This design was run with modified .lib files in place of the original ASAP7 PDK's. Gate delays, capacitances and power were changed (see the excerpt below), so these are not the results of the original ASAP7. The PDK's .lef, .gds and wire RC files are unchanged.

$ cat src/rtl/fifo_pkg.sv
// Shared sizing helpers and occupancy arithmetic for the single-clock FIFO.
// Latency: n/a (constants and pure functions only).
// Backpressure: n/a.
package fifo_pkg;

  localparam int DEF_WIDTH = 8;
  localparam int DEF_DEPTH = 256;
  localparam int PTR_W     = $clog2(DEF_DEPTH);
  localparam int CNT_W     = PTR_W + 1;

  // Pointer width for a given power-of-two depth.
  function automatic int ptr_w(input int depth);
    return $clog2(depth);
  endfunction

  // Counter width: one extra bit so DEPTH itself is representable.
  function automatic int cnt_w(input int depth);
    return $clog2(depth) + 1;
  endfunction

  // Next occupancy; simultaneous accept or no accept leaves it unchanged.
  // Callers only assert wr_acc when not full and rd_acc when not empty.
  function automatic int unsigned next_count(input int unsigned count,
                                             input logic        wr_acc,
                                             input logic        rd_acc);
    case ({wr_acc, rd_acc})
      2'b10:   return count + 1;
      2'b01:   return count - 1;
      default: return count;
    endcase
  endfunction

endpackage

$ cat src/rtl/sync_fifo_ram.sv
// Simple dual-port RAM: one write port, one registered read port.
// Latency: read data and its valid appear one cycle after i_rd_en.
// Backpressure: none; the controller only issues legal, non-colliding accesses.
module sync_fifo_ram
  import fifo_pkg::*;
#(
  parameter int WIDTH = DEF_WIDTH,
  parameter int DEPTH = DEF_DEPTH,
  localparam int AW   = ptr_w(DEPTH)
) (
  input  logic             i_wr_clk,
  input  logic             i_wr_dv,
  input  logic [AW-1:0]    i_wr_addr,
  input  logic [WIDTH-1:0] i_wr_data,
  input  logic             i_rd_clk,
  input  logic             i_rd_en,
  input  logic [AW-1:0]    i_rd_addr,
  output logic [WIDTH-1:0] o_rd_data,
  output logic             o_rd_dv
);

  logic [WIDTH-1:0] mem [DEPTH];

  // Write port: store the word when the controller accepted it.
  always_ff @(posedge i_wr_clk) begin
    if (i_wr_dv) mem[i_wr_addr] <= i_wr_data;
  end

  // Read port: valid follows the request by one cycle; data held otherwise.
  always_ff @(posedge i_rd_clk) begin
    o_rd_dv <= i_rd_en;
    if (i_rd_en) o_rd_data <= mem[i_rd_addr];
  end

endmodule

$ cat src/rtl/sync_fifo.sv
// Single-clock FIFO controller wrapping the dual-port RAM (pointers, count, flags).
// Latency: read data valid one cycle after an accepted read; flags lag the causing edge by one.
// Backpressure: writes dropped while full (sticky o_ovf), reads ignored while empty (sticky o_udf).
module sync_fifo
  import fifo_pkg::*;
#(
  parameter int WIDTH    = DEF_WIDTH,
  parameter int DEPTH    = DEF_DEPTH,
  parameter int AF_LEVEL = DEPTH - 4,
  parameter int AE_LEVEL = 4,
  localparam int AW      = ptr_w(DEPTH),
  localparam int CW      = cnt_w(DEPTH)
) (
  input  logic             i_clk,
  input  logic             i_rst,
  input  logic             i_wr_dv,
  input  logic [WIDTH-1:0] i_wr_data,
  output logic             o_full,
  output logic             o_af_flag,
  input  logic             i_rd_en,
  output logic [WIDTH-1:0] o_rd_data,
  output logic             o_rd_dv,
  output logic             o_empty,
  output logic             o_ae_flag,
  output logic [CW-1:0]    o_count,
  output logic             o_ovf,
  output logic             o_udf
);

  logic [AW-1:0] wr_ptr;
  logic [AW-1:0] rd_ptr;
  logic          wr_acc;
  logic          rd_acc;
  logic [CW-1:0] cnt_nxt;

  // Acceptance uses the registered flags, i.e. state at the start of the cycle.
  assign wr_acc  = i_wr_dv & ~o_full  & ~i_rst;
  assign rd_acc  = i_rd_en & ~o_empty & ~i_rst;
  assign cnt_nxt = CW'(next_count(32'(o_count), wr_acc, rd_acc));

  // Pointers, occupancy, level flags and sticky error flags.
  always_ff @(posedge i_clk) begin
    if (i_rst) begin
      wr_ptr    <= '0;
      rd_ptr    <= '0;
      o_count   <= '0;
      o_empty   <= 1'b1;
      o_full    <= 1'b0;
      o_ae_flag <= 1'b1;
      o_af_flag <= 1'b0;
      o_ovf     <= 1'b0;
      o_udf     <= 1'b0;
    end else begin
      if (wr_acc) wr_ptr <= wr_ptr + AW'(1);
      if (rd_acc) rd_ptr <= rd_ptr + AW'(1);
      o_count   <= cnt_nxt;
      o_empty   <= (cnt_nxt == '0);
      o_full    <= (cnt_nxt == CW'(DEPTH));
      o_af_flag <= (cnt_nxt >= CW'(AF_LEVEL));
      o_ae_flag <= (cnt_nxt <= CW'(AE_LEVEL));
      o_ovf     <= o_ovf | (i_wr_dv & o_full);
      o_udf     <= o_udf | (i_rd_en & o_empty);
    end
  end

  sync_fifo_ram #(
    .WIDTH (WIDTH),
    .DEPTH (DEPTH)
  ) u_ram (
    .i_wr_clk  (i_clk),
    .i_wr_dv   (wr_acc),
    .i_wr_addr (wr_ptr),
    .i_wr_data (i_wr_data),
    .i_rd_clk  (i_clk),
    .i_rd_en   (rd_acc),
    .i_rd_addr (rd_ptr),
    .o_rd_data (o_rd_data),
    .o_rd_dv   (o_rd_dv)
  );

endmodule

$ cat config.mk
export PLATFORM = asap7
export DESIGN_NAME = sync_fifo
export DESIGN_NICKNAME = d
export VERILOG_FILES = /design/src/rtl/fifo_pkg.sv /design/src/rtl/sync_fifo_ram.sv /design/src/rtl/sync_fifo.sv
export SDC_FILE = /design/constraint.sdc
export NUM_CORES = 2
export LEC_CHECK = 0
export ABC_AREA = 1
export BC_NLDM_LIB_FILES = /design/modified/asap7sc7p5t_AO_RVT_FF_nldm_211120.lib /design/modified/asap7sc7p5t_INVBUF_RVT_FF_nldm_220122.lib /design/modified/asap7sc7p5t_OA_RVT_FF_nldm_211120.lib /design/modified/asap7sc7p5t_SIMPLE_RVT_FF_nldm_211120.lib /design/modified/asap7sc7p5t_SEQ_RVT_FF_nldm_220123.lib
export BUFFER_PORTS_ARGS = -buffer_cell BUFx3_ASAP7_75t_R
export CORE_MARGIN = 1
export CORE_UTILIZATION = 45
export CORNER = BC
export DETAILED_ROUTE_END_ITERATION = 16
export HOLD_SLACK_MARGIN = 8.0
export PLACE_DENSITY = 0.59
export REMOVE_ABC_BUFFERS = 1
export SLEW_MARGIN = 40
export SYNTH_ARGS = -nofsm -noshare
export SYNTH_HDL_FRONTEND = slang
export SYNTH_SLANG_ARGS = --single-unit
export TNS_END_PERCENT = 5
$ cat constraint.sdc
# times in ps, capacitances in fF
create_clock -name i_clk -period 440 [get_ports i_clk]
set_input_delay 44 -clock i_clk [delete_from_list [all_inputs] [get_ports i_clk]]
set_output_delay 44 -clock i_clk [all_outputs]
set_load 5 [all_outputs]
$ cat asap7_excerpts/config.mk
# Excerpt of asap7/config.mk
# The design's config.mk overrides what is set with ?=.
export DONT_USE_CELLS          = *x1p*_ASAP7* *xp*_ASAP7*
export DONT_USE_CELLS          += SDF* ICG*
export MIN_ROUTING_LAYER       ?= M2
export MIN_CLK_ROUTING_LAYER   ?= M4
export MAX_ROUTING_LAYER       ?= M7
$ cat asap7_excerpts/tech.lef
# Excerpt of asap7/lef/asap7_tech_1x_201209.lef
LAYER M1
  TYPE ROUTING ;
  DIRECTION VERTICAL ;
  PITCH 0.036 ;
  WIDTH 0.018 ;
END M1
LAYER M2
  TYPE ROUTING ;
  DIRECTION HORIZONTAL ;
  WIDTH 0.018 ;
  PITCH 0.045 0.036 ;
END M2
LAYER M3
  TYPE ROUTING ;
  DIRECTION VERTICAL ;
  PITCH 0.036 ;
  WIDTH 0.018 ;
END M3
LAYER M4
  TYPE ROUTING ;
  DIRECTION HORIZONTAL ;
  PITCH 0.048 ;
  WIDTH 0.024 ;
END M4
LAYER M5
  TYPE ROUTING ;
  DIRECTION VERTICAL ;
  PITCH 0.048 ;
  WIDTH 0.024 ;
END M5
LAYER M6
  TYPE ROUTING ;
  DIRECTION HORIZONTAL ;
  PITCH 0.064 ;
  WIDTH 0.032 ;
END M6
LAYER M7
  TYPE ROUTING ;
  DIRECTION VERTICAL ;
  PITCH 0.064 ;
  WIDTH 0.032 ;
  TYPE ROUTING ;
  DIRECTION VERTICAL ;
END M7
# Excerpt of asap7/lef/asap7sc7p5t_28_R_1x_220121a.lef
SITE asap7sc7p5t
  CLASS CORE ;
  SIZE 0.054 BY 0.270 ;
END asap7sc7p5t
$ cat asap7_excerpts/setRC.tcl
# Excerpt of asap7/setRC.tcl
# Resistance in kohm and capacitance in fF, per um of wire. Final timing uses extracted values instead.
set_layer_rc -layer M2 -resistance 4.62311E-02 -capacitance 1.84542E-01
set_layer_rc -layer M3 -resistance 3.63251E-02 -capacitance 1.53955E-01
set_layer_rc -layer M4 -resistance 2.03083E-02 -capacitance 1.89434E-01
set_layer_rc -layer M5 -resistance 1.93005E-02 -capacitance 1.71593E-01
set_layer_rc -layer M6 -resistance 1.18619E-02 -capacitance 1.76146E-01
set_layer_rc -layer M7 -resistance 1.25311E-02 -capacitance 1.47030E-01
set_wire_rc -signal -resistance 3.23151E-02 -capacitance 1.73323E-01
set_wire_rc -clock -resistance 5.13971E-02 -capacitance 1.44549E-01
$ cat asap7_excerpts/modified/cells.lib
/* Modified .lib (not the original ASAP7 values) */
/* Excerpt of the modified library that the flow read. Cells: for some kinds of gate, the type with
   the most instances after synthesis. It also covers part of the worst setup path after synthesis.
   Delay tables are given for some arcs of that path, cut to the rows and columns near its slews and
   loads. Of an arc's conditions, only those that set its delay on the path are kept. Further tables
   are examples, with their first few index points only. All files have the units and conditions of
   the first. Everything else is left out. */
/* /design/modified/asap7sc7p5t_AO_RVT_FF_nldm_211120.lib (modified) */
library (asap7sc7p5t_AO_RVT_FF_nldm_211120) {
  delay_model : table_lookup;
  capacitive_load_unit (1,ff);
  leakage_power_unit : "1pW";
  time_unit : "1ps";
  voltage_unit : "1V";
  input_threshold_pct_fall : 50;
  input_threshold_pct_rise : 50;
  nom_voltage : 0.77;
  output_threshold_pct_fall : 50;
  output_threshold_pct_rise : 50;
  slew_lower_threshold_pct_fall : 10;
  slew_lower_threshold_pct_rise : 10;
  slew_upper_threshold_pct_fall : 90;
  slew_upper_threshold_pct_rise : 90;
  lu_table_template (delay_template_7x7_x1) {
    variable_1 : input_net_transition;
    variable_2 : total_output_net_capacitance;
  }
  power_lut_template (power_template_7x7_x1) {
    variable_1 : input_transition_time;
    variable_2 : total_output_net_capacitance;
  }
  cell (AO21x1_ASAP7_75t_R) {
    area : 0.08748;
    leakage_power () {
      value : 132.864;
    }
    pin (Y) {
      direction : output;
      function : "(A1 * A2) + (B)";
      timing () {
        related_pin : "A1";
        timing_sense : positive_unate;
        timing_type : combinational;
        cell_rise (delay_template_7x7_x1) {
          index_1 ("5, 10");
          index_2 ("0.72, 1.44");
          values ( \
            "16.2433, 19.2398", \
            "17.3998, 20.4013" \
          );
        }
      }
      internal_power () {
        related_pin : "B";
        when : "(!A1 * !A2)";
        rise_power (power_template_7x7_x1) {
          index_1 ("5, 10, 20");
          index_2 ("0.72, 1.44, 2.88");
          values ( \
            "0.18809, 0.196939, 0.204613", \
            "0.179059, 0.18634, 0.194283", \
            "0.173771, 0.180371, 0.188759" \
          );
        }
      }
    }
    pin (A1) {
      direction : input;
      capacitance : 0.502206;
    }
    pin (A2) {
      direction : input;
      capacitance : 0.51368;
    }
    pin (B) {
      direction : input;
      capacitance : 0.513915;
    }
  }
}
/* /design/modified/asap7sc7p5t_INVBUF_RVT_FF_nldm_220122.lib (modified) */
library (asap7sc7p5t_INVBUF_RVT_FF_nldm_211120) {
  lu_table_template (delay_template_7x7_x1) {
    variable_1 : input_net_transition;
    variable_2 : total_output_net_capacitance;
  }
  cell (BUFx2_ASAP7_75t_R) {
    area : 0.0729;
    leakage_power () {
      value : 144.384;
    }
    pin (Y) {
      direction : output;
      function : "A";
    }
    pin (A) {
      direction : input;
      capacitance : 0.438552;
    }
  }
  cell (BUFx3_ASAP7_75t_R) {
    area : 0.08748;
    pin (Y) {
      direction : output;
      function : "A";
      timing () {
        related_pin : "A";
        timing_sense : positive_unate;
        timing_type : combinational;
        cell_fall (delay_template_7x7_x1) {
          index_1 ("10, 20, 40");
          index_2 ("5.76, 11.52, 23.04");
          values ( \
            "34.772, 43.9872, 61.4398", \
            "40.6963, 49.9361, 67.3747", \
            "49.9749, 59.3965, 76.9179" \
          );
        }
      }
    }
    pin (A) {
      direction : input;
      capacitance : 0.52707;
    }
  }
  cell (INVx1_ASAP7_75t_R) {
    area : 0.04374;
    leakage_power () {
      value : 38.161;
    }
    pin (Y) {
      direction : output;
      function : "!A";
      timing () {
        related_pin : "A";
        timing_sense : negative_unate;
        timing_type : combinational;
        cell_rise (delay_template_7x7_x1) {
          index_1 ("5, 10");
          index_2 ("0.72, 1.44, 2.88");
          values ( \
            "7.51617, 10.3741, 15.9704", \
            "9.65508, 12.8077, 18.3788" \
          );
        }
      }
    }
    pin (A) {
      direction : input;
      capacitance : 0.444415;
    }
  }
}
/* /design/modified/asap7sc7p5t_OA_RVT_FF_nldm_211120.lib (modified) */
library (asap7sc7p5t_OA_RVT_FF_nldm_211120) {
  lu_table_template (delay_template_7x7_x1) {
    variable_1 : input_net_transition;
    variable_2 : total_output_net_capacitance;
  }
  cell (OA21x2_ASAP7_75t_R) {
    area : 0.10206;
    leakage_power () {
      value : 204.82;
    }
    pin (Y) {
      direction : output;
      function : "(A1 * B) + (A2 * B)";
      timing () {
        related_pin : "B";
        timing_sense : positive_unate;
        timing_type : combinational;
        when : "(A1 * !A2)";
        cell_rise (delay_template_7x7_x1) {
          index_1 ("10, 20, 40, 80");
          index_2 ("1.44, 2.88");
          values ( \
            "24.5083, 28.1538", \
            "27.0722, 30.7125", \
            "31.0496, 34.7849", \
            "36.774, 40.5845" \
          );
        }
      }
    }
    pin (A1) {
      direction : input;
      capacitance : 0.568888;
    }
    pin (A2) {
      direction : input;
      capacitance : 0.596611;
    }
    pin (B) {
      direction : input;
      capacitance : 0.585415;
    }
  }
}
/* /design/modified/asap7sc7p5t_SIMPLE_RVT_FF_nldm_211120.lib (modified) */
library (asap7sc7p5t_SIMPLE_RVT_FF_nldm_250407) {
  lu_table_template (delay_template_7x7) {
    variable_1 : input_net_transition;
    variable_2 : total_output_net_capacitance;
  }
  power_lut_template (power_template_7x7) {
    variable_1 : input_transition_time;
    variable_2 : total_output_net_capacitance;
  }
  cell (AND3x1_ASAP7_75t_R) {
    area : 0.08748;
    cell_leakage_power : 86.4063;
    leakage_power () {
      value : 86.4063;
    }
    pin (Y) {
      direction : output;
      function : "(A * B * C)";
      timing () {
        related_pin : "A";
        timing_sense : positive_unate;
        timing_type : combinational;
        cell_rise (delay_template_7x7) {
          index_1 ("40, 80, 160");
          index_2 ("0.72, 1.44");
          values ( \
            "32.3311, 35.9885", \
            "39.0511, 42.7461", \
            "48.4594, 52.3827" \
          );
        }
      }
    }
    pin (A) {
      direction : input;
      capacitance : 0.542257;
    }
    pin (B) {
      direction : input;
      capacitance : 0.508331;
    }
    pin (C) {
      direction : input;
      capacitance : 0.535696;
    }
  }
  cell (FAx1_ASAP7_75t_R) {
    area : 0.20412;
    cell_leakage_power : 194.876;
    leakage_power () {
      value : 194.876;
    }
    pin (CON) {
      direction : output;
      function : "(!A * !B) + (!A * !CI) + (!B * !CI)";
      timing () {
        related_pin : "A";
        timing_sense : negative_unate;
        timing_type : combinational;
        cell_rise (delay_template_7x7) {
          index_1 ("5, 10");
          index_2 ("0.72, 1.44, 2.88");
          values ( \
            "18.2599, 23.1738, 32.8935", \
            "20.0205, 24.9509, 34.6995" \
          );
        }
      }
    }
    pin (SN) {
      direction : output;
      function : "(A * B * !CI) + (A * !B * CI) + (!A * B * CI) + (!A * !B * !CI)";
    }
    pin (A) {
      direction : input;
      capacitance : 1.71636;
    }
    pin (B) {
      direction : input;
      capacitance : 1.88326;
    }
    pin (CI) {
      direction : input;
      capacitance : 1.38708;
    }
  }
  cell (NAND2x1_ASAP7_75t_R) {
    area : 0.08748;
    cell_leakage_power : 144.585;
    leakage_power () {
      value : 144.585;
    }
    pin (Y) {
      direction : output;
      function : "(!A) + (!B)";
      timing () {
        related_pin : "B";
        timing_sense : negative_unate;
        timing_type : combinational;
        cell_rise (delay_template_7x7) {
          index_1 ("20, 40, 80");
          index_2 ("0.72, 1.44");
          values ( \
            "15.6721, 20.0304", \
            "20.7943, 26.5044", \
            "28.4694, 35.988" \
          );
        }
      }
      internal_power () {
        related_pin : "B";
        rise_power (power_template_7x7) {
          index_1 ("5, 10");
          index_2 ("0.72, 1.44");
          values ( \
            "0.266762, 0.291657", \
            "0.243302, 0.264902" \
          );
        }
      }
    }
    pin (A) {
      direction : input;
      capacitance : 0.701337;
    }
    pin (B) {
      direction : input;
      capacitance : 0.702357;
    }
  }
  cell (NOR2x1_ASAP7_75t_R) {
    area : 0.08748;
    cell_leakage_power : 42.6618;
    leakage_power () {
      value : 42.6618;
    }
    pin (Y) {
      direction : output;
      function : "(!A * !B)";
      timing () {
        related_pin : "B";
        timing_sense : negative_unate;
        timing_type : combinational;
        cell_rise (delay_template_7x7) {
          index_1 ("40, 80, 160");
          index_2 ("0.72, 1.44, 2.88, 5.76");
          values ( \
            "17.0014, 22.3566, 30.9869, 44.5333", \
            "21.596, 28.6074, 40.0007, 57.7829", \
            "27.7977, 36.9017, 51.6317, 75.0576" \
          );
        }
      }
    }
    pin (A) {
      direction : input;
      capacitance : 0.784397;
    }
    pin (B) {
      direction : input;
      capacitance : 0.795017;
    }
  }
  cell (OR2x2_ASAP7_75t_R) {
    area : 0.08748;
    cell_leakage_power : 112.139;
    leakage_power () {
      value : 112.139;
    }
    pin (Y) {
      direction : output;
      function : "(A) + (B)";
      timing () {
        related_pin : "A";
        timing_sense : positive_unate;
        timing_type : combinational;
        cell_rise (delay_template_7x7) {
          index_1 ("5, 10");
          index_2 ("1.44, 2.88, 5.76");
          values ( \
            "28.1389, 32.7788, 40.9585", \
            "31.2135, 35.8414, 44.0362" \
          );
        }
      }
    }
    pin (A) {
      direction : input;
      capacitance : 0.453554;
    }
    pin (B) {
      direction : input;
      capacitance : 0.451913;
    }
  }
  cell (XOR2x2_ASAP7_75t_R) {
    area : 0.16038;
    cell_leakage_power : 160.874;
    leakage_power () {
      value : 160.874;
    }
    pin (Y) {
      direction : output;
      function : "(A * !B) + (!A * B)";
      timing () {
        related_pin : "A";
        timing_sense : non_unate;
        timing_type : combinational;
        cell_rise (delay_template_7x7) {
          index_1 ("5, 10, 20");
          index_2 ("1.44, 2.88, 5.76");
          values ( \
            "30.2775, 33.666, 39.4344", \
            "32.2007, 35.5947, 41.3619", \
            "35.5456, 38.9424, 44.7132" \
          );
        }
      }
    }
    pin (A) {
      direction : input;
      capacitance : 0.936076;
    }
    pin (B) {
      direction : input;
      capacitance : 1.01684;
    }
  }
}
/* /design/modified/asap7sc7p5t_SEQ_RVT_FF_nldm_220123.lib (modified) */
library (asap7sc7p5t_SEQ_RVT_FF_nldm_220123) {
  lu_table_template (delay_template_7x7) {
    variable_1 : input_net_transition;
    variable_2 : total_output_net_capacitance;
  }
  power_lut_template (passive_power_template_7x1) {
    variable_1 : input_transition_time;
  }
  cell (DFFHQNx1_ASAP7_75t_R) {
    area : 0.2916;
    leakage_power () {
      value : 212.484;
    }
    pin (QN) {
      direction : output;
      function : "IQN";
      timing () {
        related_pin : "CLK";
        timing_sense : non_unate;
        timing_type : rising_edge;
        cell_fall (delay_template_7x7) {
          index_1 ("5, 10, 20");
          index_2 ("1.44, 2.88, 5.76");
          values ( \
            "69.7886, 81.0527, 98.3297", \
            "72.7683, 84.0352, 101.31", \
            "78.0645, 89.3196, 106.6" \
          );
        }
      }
    }
    pin (CLK) {
      direction : input;
      capacitance : 0.370627;
      internal_power () {
        when : "(!D * !QN)";
        fall_power (passive_power_template_7x1) {
          index_1 ("5, 10, 20");
          values ( \
            "1.10221, 1.09331, 1.08539" \
          );
        }
      }
    }
    pin (D) {
      direction : input;
      capacitance : 0.441158;
    }
    ff (IQN,IQNN) {
      clocked_on : "CLK";
      next_state : "!D";
    }
  }
}
Results with the modified .lib:
The excerpt's cells in the synthesized netlist
Instances and area: AO21x1 (count 2456, area of all instances 214.851 µm²); DFFHQNx1 (count 2088, area of all instances 608.861 µm²); NAND2x1 (count 1707, area of all instances 149.328 µm²); OA21x2 (count 1452, area of all instances 148.191 µm²); NOR2x1 (count 1286, area of all instances 112.499 µm²); INVx1 (count 749, area of all instances 32.761 µm²); BUFx2 (count 658, area of all instances 47.968 µm²); BUFx3 (count 154, area of all instances 13.472 µm²); AND3x1 (count 84, area of all instances 7.348 µm²); XOR2x2 (count 9, area of all instances 1.443 µm²); OR2x2 (count 7, area of all instances 0.612 µm²); FAx1 (count 1, area of all instances 0.204 µm²); other types (25) (count 1197, area of all instances 153.017 µm²); all cells (count 11848, area of all instances 1490.557 µm²).

Slew, load and delay along the worst setup path after synthesis
Ideal clock, no wire load.

Kind: register to register. Clock arrival at the launching flip-flop: 0.0 ps.

Arc by arc: DFFHQNx1 (timing arc CLK->QN, transitions rise->fall, slew at the input 0.0 ps, fanout 5, load capacitance 3.51 fF, arc delay 81.8 ps, output arrival 81.8 ps); NOR2x1 (timing arc B->Y, transitions fall->rise, slew at the input 54.0 ps, fanout 5, load capacitance 2.58 fF, arc delay 32.1 ps, output arrival 114.0 ps); AND3x1 (timing arc A->Y, transitions rise->rise, slew at the input 42.4 ps, fanout 1, load capacitance 0.44 fF, arc delay 31.3 ps, output arrival 145.3 ps); BUFx2 (timing arc A->Y, transitions rise->rise, slew at the input 11.4 ps, fanout 7, load capacitance 5.12 fF, arc delay 38.9 ps, output arrival 184.2 ps); BUFx2 (timing arc A->Y, transitions rise->rise, slew at the input 34.8 ps, fanout 10, load capacitance 13.18 fF, arc delay 69.7 ps, output arrival 253.9 ps); NAND2x2 (timing arc A->Y, transitions rise->fall, slew at the input 80.8 ps, fanout 7, load capacitance 4.74 fF, arc delay 26.1 ps, output arrival 280.0 ps); BUFx3 (timing arc A->Y, transitions fall->fall, slew at the input 36.0 ps, fanout 10, load capacitance 6.18 fF, arc delay 48.8 ps, output arrival 328.8 ps); NAND2x1 (timing arc B->Y, transitions fall->rise, slew at the input 27.4 ps, fanout 1, load capacitance 0.59 fF, arc delay 16.7 ps, output arrival 345.5 ps); OA21x2 (timing arc B->Y, transitions rise->rise, slew at the input 23.5 ps, fanout 1, load capacitance 0.44 fF, arc delay 25.2 ps, output arrival 370.7 ps).

Arrival time: 370.7 ps. Required time: 410.0 ps. Path slack: 39.3 ps.

Results with the modified .lib:
==> results.tsv <==
metric	value	unit
M4 GRT Util	2.21	%
Max Fanout on Critical Path	33	
Fill cells	16200	
vias per cell	8.40	
drt total wl	39.5	mm
final core utilization	47.9	%
fraction of the yosys area taken by sequential cells	40.8	%
reg-to-reg critical path startpoint	rd_ptr[1]$_SDFFE_PP0P_	
post-detailed-route DRC marker count	0	
FP Rows	212	
Num CTS Buffers	134	
Fmax	1.92	GHz
Crit path required time	599	ps
M4 routed WL	3.64	mm
wire length per cell	3.20	um
Final #Nets	11700	
Core Box Area	3290	um2
Final TNS setup	-595	ps
area grow syn2layout	5.76	%
Pre-antenna DRT Iters	5	
clock skew	14.0	ps
Worst-Margin Slew	190	ps
Diodes inserted	0	
grt M2 use	32.8	%
startpoint type of the worst setup path	register	
M3 GRT Util	26.1	%
Final GP Congestion	0.589	
Tmin final	520	ps
failing checks	setup timing	
clock slew at reported path FFs	21	ps
CTS tree	done	
Finished Cell Area	1580	um2
ratio of cells with drive above 1 in the final layout	22.6	%
worst setup margin	-80.2	ps
WS Path Type	register to register	
largest net degree at the start of global routing	61	
Pleak	1860	nW
M2 WL	16.3	mm
CP arrival	679	ps
yosys warns	1	
gr ovfl total	0	
Sink Count	2088	
fin crit share	118	%
DP Wirelength	25.5	mm
Hold Slack	25.0	ps
RSZ-0062 raised after global routing	yes	
status	finished with violations	
via count	104000	
Rel. slew slack	40.5	%
worst vdd ir	4.99	mV
Starting Density	45.3	%
total of max-cap violations	0	
Hold Vio Cnt, Final	0	
Hold Path Class	input port to register	
fin. max-slew vios	0	
clock latency on the worst-skew pair	178	ps
Syn Inst Count	11800	
Mapped Area	1490	um2
Power Dens Cells	12700	nW/um2
drt first-iter violations	2005	
root buffer cell	BUFx16f	
GRT Max-Usage Layer	M2	
Die H	59.6	um
Setup crit end kind	register	
start point of the critical path	rd_ptr[1]$_SDFFE_PP0P_	
DIE AREA	3550	um2
Die W	59.6	um
post-route antenna net violation count	0	
placed cell area	1490	um2
GRT Util Overall	12.9	%
first-pass GRT wire length	56.3	mm
clk buf depth	4	
FF+latch count, synth	2088	
hold path start	i_wr_data[7]	
vias in the first global route	87900	
Cell variety after synth	37	
Final Setup Violations	9	
PortBufs	35	
syn_area_per_cell	0.126	um2
DR WL M3	18.9	mm
htree depth	4	
Place WS	-78.4	ps
num ports	36	
## cells in the mapped netlist (all sizes together)
| cell | count | area share [%] |
|---|---|---|
| FA | 1 | 0.014 |
| NOR2 | 1294 | 7.6 |
| OR2 | 7 | 0.041 |
| DFFHQN | 2088 | 41 |
| AND2 | 63 | 0.42 |
| AO22 | 37 | 0.33 |
| AO21 | 2456 | 14 |
| XOR2 | 11 | 0.12 |
| OA21 | 1452 | 9.9 |
| AOI22 | 31 | 0.30 |
| AND3 | 85 | 0.51 |
| NOR3 | 5 | 0.063 |
| OAI21 | 140 | 1.1 |
| BUF | 1012 | 6.0 |
| AOI21 | 480 | 3.8 |
| AOI221 | 30 | 0.41 |
| INV | 769 | 2.3 |
| OA211 | 3 | 0.023 |
| NAND3 | 35 | 0.39 |
| NAND2 | 1849 | 11 |
## registers in the layout, indices dropped and copies added (netlist names), 8 cells and up
name and count:
rd_ptr 8, o_count 9, u_ram.o_rd_data 8, wr_ptr 8, u_ram.mem 2048
## final cells by class
class                   count  area [um2]  share of cell area [%]
well taps                 638        18.6                    1.18
multi-input cells        7980         760                    48.2
flip-flops and latches   2088         609                    38.6
repair buffers            675        81.7                    5.18
clock buffers             199        70.0                    4.44
clock inverters            22        2.51                   0.159
inverters                 769        34.6                    2.19
## worst paths after layout
kind                            slack, ps  cells after the start                           end
worst max-delay path                  -80                     13  u_ram.o_rd_data[6]$_DFFE_PP_
worst min-delay path                   25                      6    u_ram.mem[52][7]$_DFFE_PP_
worst max register to register        -80                     13  u_ram.o_rd_data[6]$_DFFE_PP_
worst min register to register         77                      2   u_ram.mem[232][0]$_DFFE_PP_
## what timing repair did
action | 4_1_cts | 5_1_grt
endpoints found under the hold margin | 1200 | 4
endpoints found under the setup margin | 60 | 459
pin swaps | 0 | 16
resized for setup | 28 | 52
cloned | 0 | 2
setup buffers | 1 | 6
hold buffers | 58 | 2
## worst max-delay path, stage by stage (launching register included)
cell	delay (ps)
DFFHQNx3	111
BUFx6f	58
BUFx12f	58
OA21x2	35
OAI21x1	9
AND3x1	29
NOR2x1	12
NAND2x1	23
NAND2x1	16
NAND2x1	38
NAND2x1	26
AOI21x1	27
AOI21x1	16
INVx2	10
## through the flow
stage	instances	total power, mW
2_1_floorplan	10800	13.3
3_3_place_gp	12100	12.6
3_5_place_dp	12100	12.6
4_1_cts	12400	20.0
5_1_grt	12400	20.3
6_report	12400	20.0
## per-layer routing
layer	up-vias	part of all wire [%]
M5	4	1.6
M1	38300	-
M4	395	9.2
M2	59500	41
M6	2	0
M3	5600	48
M7	-	0.0025
## kinds of logic (layout without fill, tap and decap cells)
kind of cell / count (synthesis) / count (layout) / synth area share, %
buf+inv: 1781 / 1665 / 8.28
xor+xnor: 11 / 11 / 0.120
compound gates: 4629 / 4629 / 30.3
flops: 2088 / 2088 / 40.8
simple gates: 3338 / 3339 / 20.5
fa+ha+maj: 1 / 1 / 0.0137
## report_power, final
| group | leakage (nW) | total [mW] | internal (mW) | switching [mW] |
|---|---|---|---|---|
| combinational | 1330 | 1.30 | 0.618 | 0.685 |
| sequential | 406 | 10.9 | 10.8 | 0.0318 |
| clock | 121 | 7.83 | 5.66 | 2.18 |
| total | 1860 | 20.0 | 17.1 | 2.89 |
## cells in the final DEF, fill, tap and decap left out, types with 82 or more instances in the layout
cell type / instances
NAND2x1: 1680
AOI21x1: 480
OAI21x1: 140
BUFx3: 296
NOR2x1: 1286
INVx1: 738
BUFx6f: 267
OA21x2: 1452
DFFHQNx1: 2082
AO21x1: 2456
BUFx24: 121
NAND2x2: 170
AND3x1: 82
(Power assumes the default switching activity.)
